[src/rtl/psr_stage.sv]
// psr_stage -- parametrised two-entry pipeline stage register.
//
// Holds up to two payloads between two processor pipeline stages. The LEFT
// entry (_p0) captures from upstream, and the RIGHT entry (_p1) drives out_data.
// While a payload sits in LEFT, any set of its FIELD_W-wide fields can be
// overwritten in place. The overwrite is applied on the same edge that moves
// the entry to RIGHT, or it is kept in LEFT while the entry waits.
//
// Configuration macro: PSR_STALL_CNT_EN
//   defined   -> stall_cnt counts edges with out_valid=1 & out_ready=0 and
//                saturates at 16'hFFFF. Only clr clears it.
//   undefined -> stall_cnt is tied to 16'h0000 and has no counter flops.
//
// Ports
//   clk        in   1      clock, all state updates on posedge
//   clr        in   1      synchronous reset, active-high, overrides all inputs
//   in_data    in   WIDTH  upstream payload
//   in_valid   in   1      upstream has payload
//   in_ready   out  1      stage accepts payload this cycle
//   out_data   out  WIDTH  RIGHT entry payload
//   out_valid  out  1      RIGHT entry holds payload
//   out_ready  in   1      downstream consumes RIGHT this cycle
//   fld_we     in   NF     per-field overwrite enable for the LEFT entry
//   fld_data   in   WIDTH  overwrite data, bit-aligned with the payload
//   flush      in   1      discard both entries
//   stall_cnt  out  16     stall cycle counter
module psr_stage #(
  parameter int WIDTH   = 33,
  parameter int FIELD_W = 8
) (
  input  logic                                 clk,
  input  logic                                 clr,
  input  logic [WIDTH-1:0]                     in_data,
  input  logic                                 in_valid,
  output logic                                 in_ready,
  output logic [WIDTH-1:0]                     out_data,
  output logic                                 out_valid,
  input  logic                                 out_ready,
  input  logic [(WIDTH+FIELD_W-1)/FIELD_W-1:0] fld_we,
  input  logic [WIDTH-1:0]                     fld_data,
  input  logic                                 flush,
  output logic [15:0]                          stall_cnt
);

  localparam int NF = (WIDTH + FIELD_W - 1) / FIELD_W;

  if (WIDTH < 1 || FIELD_W < 1 || FIELD_W > WIDTH) begin : g_bad_cfg
    $error("psr_stage: WIDTH must be >= 1 and FIELD_W must lie in 1..WIDTH");
  end

  function automatic logic [WIDTH-1:0] fld_merge(input logic [WIDTH-1:0] cur,
                                                 input logic [WIDTH-1:0] upd,
                                                 input logic [WIDTH-1:0] mask);
    return (cur & ~mask) | (upd & mask);
  endfunction

  logic [WIDTH-1:0] data_p0;
  logic             vld_p0;
  logic [WIDTH-1:0] data_p1;
  logic             vld_p1;

  logic [WIDTH-1:0] fld_mask;
  logic [WIDTH-1:0] mrg_p0;
  logic             adv;
  logic             take;

  // Expand the per-field enables to a per-bit mask. The last field may be
  // partial, and its mask bits stop at WIDTH-1.
  for (genvar j = 0; j < WIDTH; j++) begin : g_mask
    assign fld_mask[j] = fld_we[j / FIELD_W];
  end

  // fld_we has no visible effect while LEFT is empty, because mrg_p0 is only
  // consumed when vld_p0 is set.
  assign mrg_p0   = fld_merge(data_p0, fld_data, fld_mask);
  assign adv      = vld_p0 & (~vld_p1 | out_ready);
  assign in_ready = ~clr & ~flush & (~vld_p0 | adv);
  assign take     = in_valid & in_ready;

  // Stage boundary: upstream -> LEFT (p0) -> RIGHT (p1)
  always_ff @(posedge clk) begin
    if (clr || flush) begin
      data_p0 <= '0;
      vld_p0  <= 1'b0;
      data_p1 <= '0;
      vld_p1  <= 1'b0;
    end else begin
      if (adv) begin
        data_p1 <= mrg_p0;
        vld_p1  <= 1'b1;
      end else if (out_ready && vld_p1) begin
        vld_p1  <= 1'b0;
      end

      // A newly taken payload never sees fld_data. Only a payload that is
      // waiting in LEFT keeps the overwrite.
      if (take) begin
        data_p0 <= in_data;
        vld_p0  <= 1'b1;
      end else if (adv) begin
        vld_p0  <= 1'b0;
      end else if (vld_p0) begin
        data_p0 <= mrg_p0;
      end
    end
  end

  assign out_data  = data_p1;
  assign out_valid = vld_p1;

`ifdef PSR_STALL_CNT_EN
  function automatic logic [15:0] sat_inc16(input logic [15:0] v);
    return (v == 16'hFFFF) ? v : v + 16'd1;
  endfunction

  logic [15:0] stall_cnt_p1;

  // Flush holds the count. Only clr clears it.
  always_ff @(posedge clk) begin
    if (clr) begin
      stall_cnt_p1 <= 16'h0000;
    end else if (!flush && vld_p1 && !out_ready) begin
      stall_cnt_p1 <= sat_inc16(stall_cnt_p1);
    end
  end

  assign stall_cnt = stall_cnt_p1;
`else
  assign stall_cnt = 16'h0000;
`endif

endmodule

[config.mk]
export PLATFORM = ihp-sg13g2
export DESIGN_NAME = psr_stage
export DESIGN_NICKNAME = d
export VERILOG_FILES = /design/src/rtl/psr_stage.sv
export SDC_FILE = /design/constraint.sdc
export NUM_CORES = 1
export LEC_CHECK = 0
export ABC_AREA = 1
export BUFFER_PORTS_ARGS = -buffer_cell sg13g2_buf_2
export CAP_MARGIN = 40
export CORE_ASPECT_RATIO = 1.75
export CORE_MARGIN = 20
export CORE_UTILIZATION = 54
export CTS_BUF_LIST = sg13g2_buf_2
export DETAILED_ROUTE_END_ITERATION = 7
export PLACE_DENSITY = 0.83
export SLEW_MARGIN = 20
export SYNTH_ARGS = -nofsm -noshare
export SYNTH_HDL_FRONTEND = slang
export SYNTH_SLANG_ARGS = --single-unit
[constraint.sdc]
create_clock -name clk -period 1 [get_ports clk]
set_input_delay 0.1 -clock clk [delete_from_list [all_inputs] [get_ports clk]]
set_output_delay 0.1 -clock clk [all_outputs]
set_load 0.05 [all_outputs]
==> impl_metrics.toml <==
[cells_and_area]
fillers = 560
area_delta_synth_final_pct = 40.4
n_antenna_cell = 0
fin_cells = 801
finish.instance_area_sq_um = 9980
nNetsFinal = 867
drive_gt1_share_pct = 26.6

[placement]
gp_congestion = 0.554
dp_hpwl_um = 13100
place_area_sq_um = 8940
portBuffers = 110
placed_cells = 741

[cts]
cts_sinks = 68
clock_latency_ps = 340
cts_buffer_depth = 2
ctsHtreeMaxLevel = 4
cts_buffers = 17
clockRootBuffer = "buf_2"
cts_tree = "built"
clkSlewWorstSetupHoldPaths_ps = 60

[drt]
route.metal3.wl_um = 6390
wirelength_um = 16800
via_per_inst = 5.08
wl_metal2_um = 9670
detail-route-antenna-nets = 0
remaining_drc_errors = 0
drt_first_pass_iters = 4
vias = 4067
wl_per_cell_um = 21.0
highest_layer = "Metal5"
first_iter_violations = 235
wl_metal4_um = 717

[timing]
slew_headroom_pct = 92.5
hold_viol = 0
rsz0062_at_grt = "true"
slew_violations = 0
clock_skew_ps = 9.46
tightest_slew_ps = 187
drv_fanout = 1
setup_viol = 15
setup_ws_ps = -64.3
layout_min_cycle_time_ps = 1060
fin_crit_sh_pct = 106
fmax_ghz = 0.940

[min_path]
hold_class = "primary input to flop"

[grt]
grt_antenna_before_repair = 0
grt_overflow = 0
first_global_vias = 4045
grt_use_total_pct = 9.48
grt_max_degree = 17
grt_pass1_wl_um = 25500

[die]
dieArea_sq_um = 24300
ios = 127
die_width_um = 127
rows = 39
start_util_pct = 55.8
die_h_um = 192
taps = 0
core-area_sq_um = 12700

[outcome]
violations = "max-fanout violations, negative setup slack"
status = "finished, violations left"

[logic_synthesis]
synth_warnings = 1
syn_area_sq_um = 7110
syn-instance-count = 536
syn_avg_cell_area_sq_um = 13.3
synth_seq_area_share_pct = 46.8
ys_seq_elements = 68
ys_types = 19

[setup_path]
crit_fanout = 2
arrival_ps = 960
worstPathRequired_ps = 900
startpoint_type = "flop"
cp-end-kind = "output port"
crit_type = "flop to output port"

[pwr]
p_per_area_nw_per_um2 = 545
p_leak_nw = 240
vdd.ir_drop.worst_uv = 13800

[run]
drv_cap = 0
## state kept, by name, indices dropped and copies added (netlist names)
name / flops
data_p0: 33
out_data: 33
out_valid: 1
vld_p0: 1
## cells in the mapped netlist
master / number / area (sq um)
tielo: 1 / 7.26
nand2_1: 129 / 936
nor2_2: 2 / 21.8
buf_4: 1 / 14.5
nand3_1: 6 / 54.4
nor2b_1: 62 / 562
inv_2: 1 / 7.26
inv_1: 71 / 386
nand2_2: 1 / 10.9
buf_2: 31 / 281
nand4_1: 33 / 359
a21oi_2: 1 / 14.5
nor2_1: 1 / 7.26
nand2b_1: 2 / 18.1
dfrbpq_1: 68 / 3330
buf_1: 24 / 174
tiehi: 1 / 7.26
o21ai_1: 66 / 599
a21oi_1: 35 / 318
## repair_timing
| item | 4_1_cts | 5_1_grt |
|---|---|---|
| hold buffers | 0 | 12 |
| endpoints found under the hold margin | 0 | 12 |
| setup buffers | 14 | 8 |
| resized for setup | 24 | 61 |
| pin swaps | 5 | 7 |
| endpoints found under the setup margin | 21 | 64 |
## routing by layer
| layer | vias up | track usage (%) |
|---|---|---|
| Metal5 | - | 0 |
| Metal4 | 4 | 0.233 |
| Metal3 | 111 | 12.9 |
| Metal2 | 1784 | 26.5 |
| Metal1 | 2168 | - |
## critical path, cell delays in order (launching register included)
cell      delay (ps)
dfrbpq_2         220
inv_2             40
nor2_2            90
buf_8            100
buf_8             60
nor2_2            40
buf_8             90
## cell type report
type	instances	area (sq um)	share of cell area [%]
Sequential cell	68	3330	33.4
Clock buffer	17	154	1.54
Inverter	72	396	3.96
Tie cell	84	610	6.11
Multi-Input combinational cell	338	3030	30.3
Timing Repair Buffer	210	2400	24.0
Clock inverter	12	65.3	0.654
## placed cells by master (no fill, tap or decap), drive strengths merged
master / n
buf: 215
nand2b: 2
a21oi: 36
tielo: 16
nor2b: 62
dfrbpq: 68
nand3: 6
nor2: 3
tiehi: 68
inv: 84
dlygate4sd3: 12
nand2: 130
o21ai: 66
nand4: 33
## logic make-up (layout without fill, tap and decap cells)
family,after synthesis,count (layout),synth area share [%]
other,2,84,0.204
and+or+nand+nor,236,236,27.7
DFF,68,68,46.8
AOI/OAI and AO/OA,102,102,13.1
buffers and inverters,128,311,12.1
## where the power goes
group          total, mW  internal [mW]  switching [mW]
combinational      0.704          0.300           0.404
clock               1.01          0.366           0.642
sequential          3.73           3.71          0.0170
## path summary, 6_finish.rpt
kind / slack [ps] / cells after the start / startpoint / endpoint
setup reg to reg: -60 / 8 / vld_p0 / data_p0[4]
hold / removal: 40 / 5 / in_data[8] / data_p0[8]
hold reg to reg: 290 / 2 / out_data[11] / out_data[11]
setup / recovery: -60 / 6 / vld_p0 / in_ready
## stage by stage
stage,power (mW),TNS (ps),hold slack [ps],worst slack [ps],utilization [%]
finish,5.44,-243,36.1,-64.3,78.4
global route,5.63,-2210,3.30,-164,78.4
CTS,5.37,-224,0.331,-96.0,73.7
detailed placement,4.39,-410,278,-62.1,70.2
global placement,4.38,-0.275,274,-0.275,70.2
floorplan,4.18,0,241,7.21,-
Power figures use the tool's default switching activity.
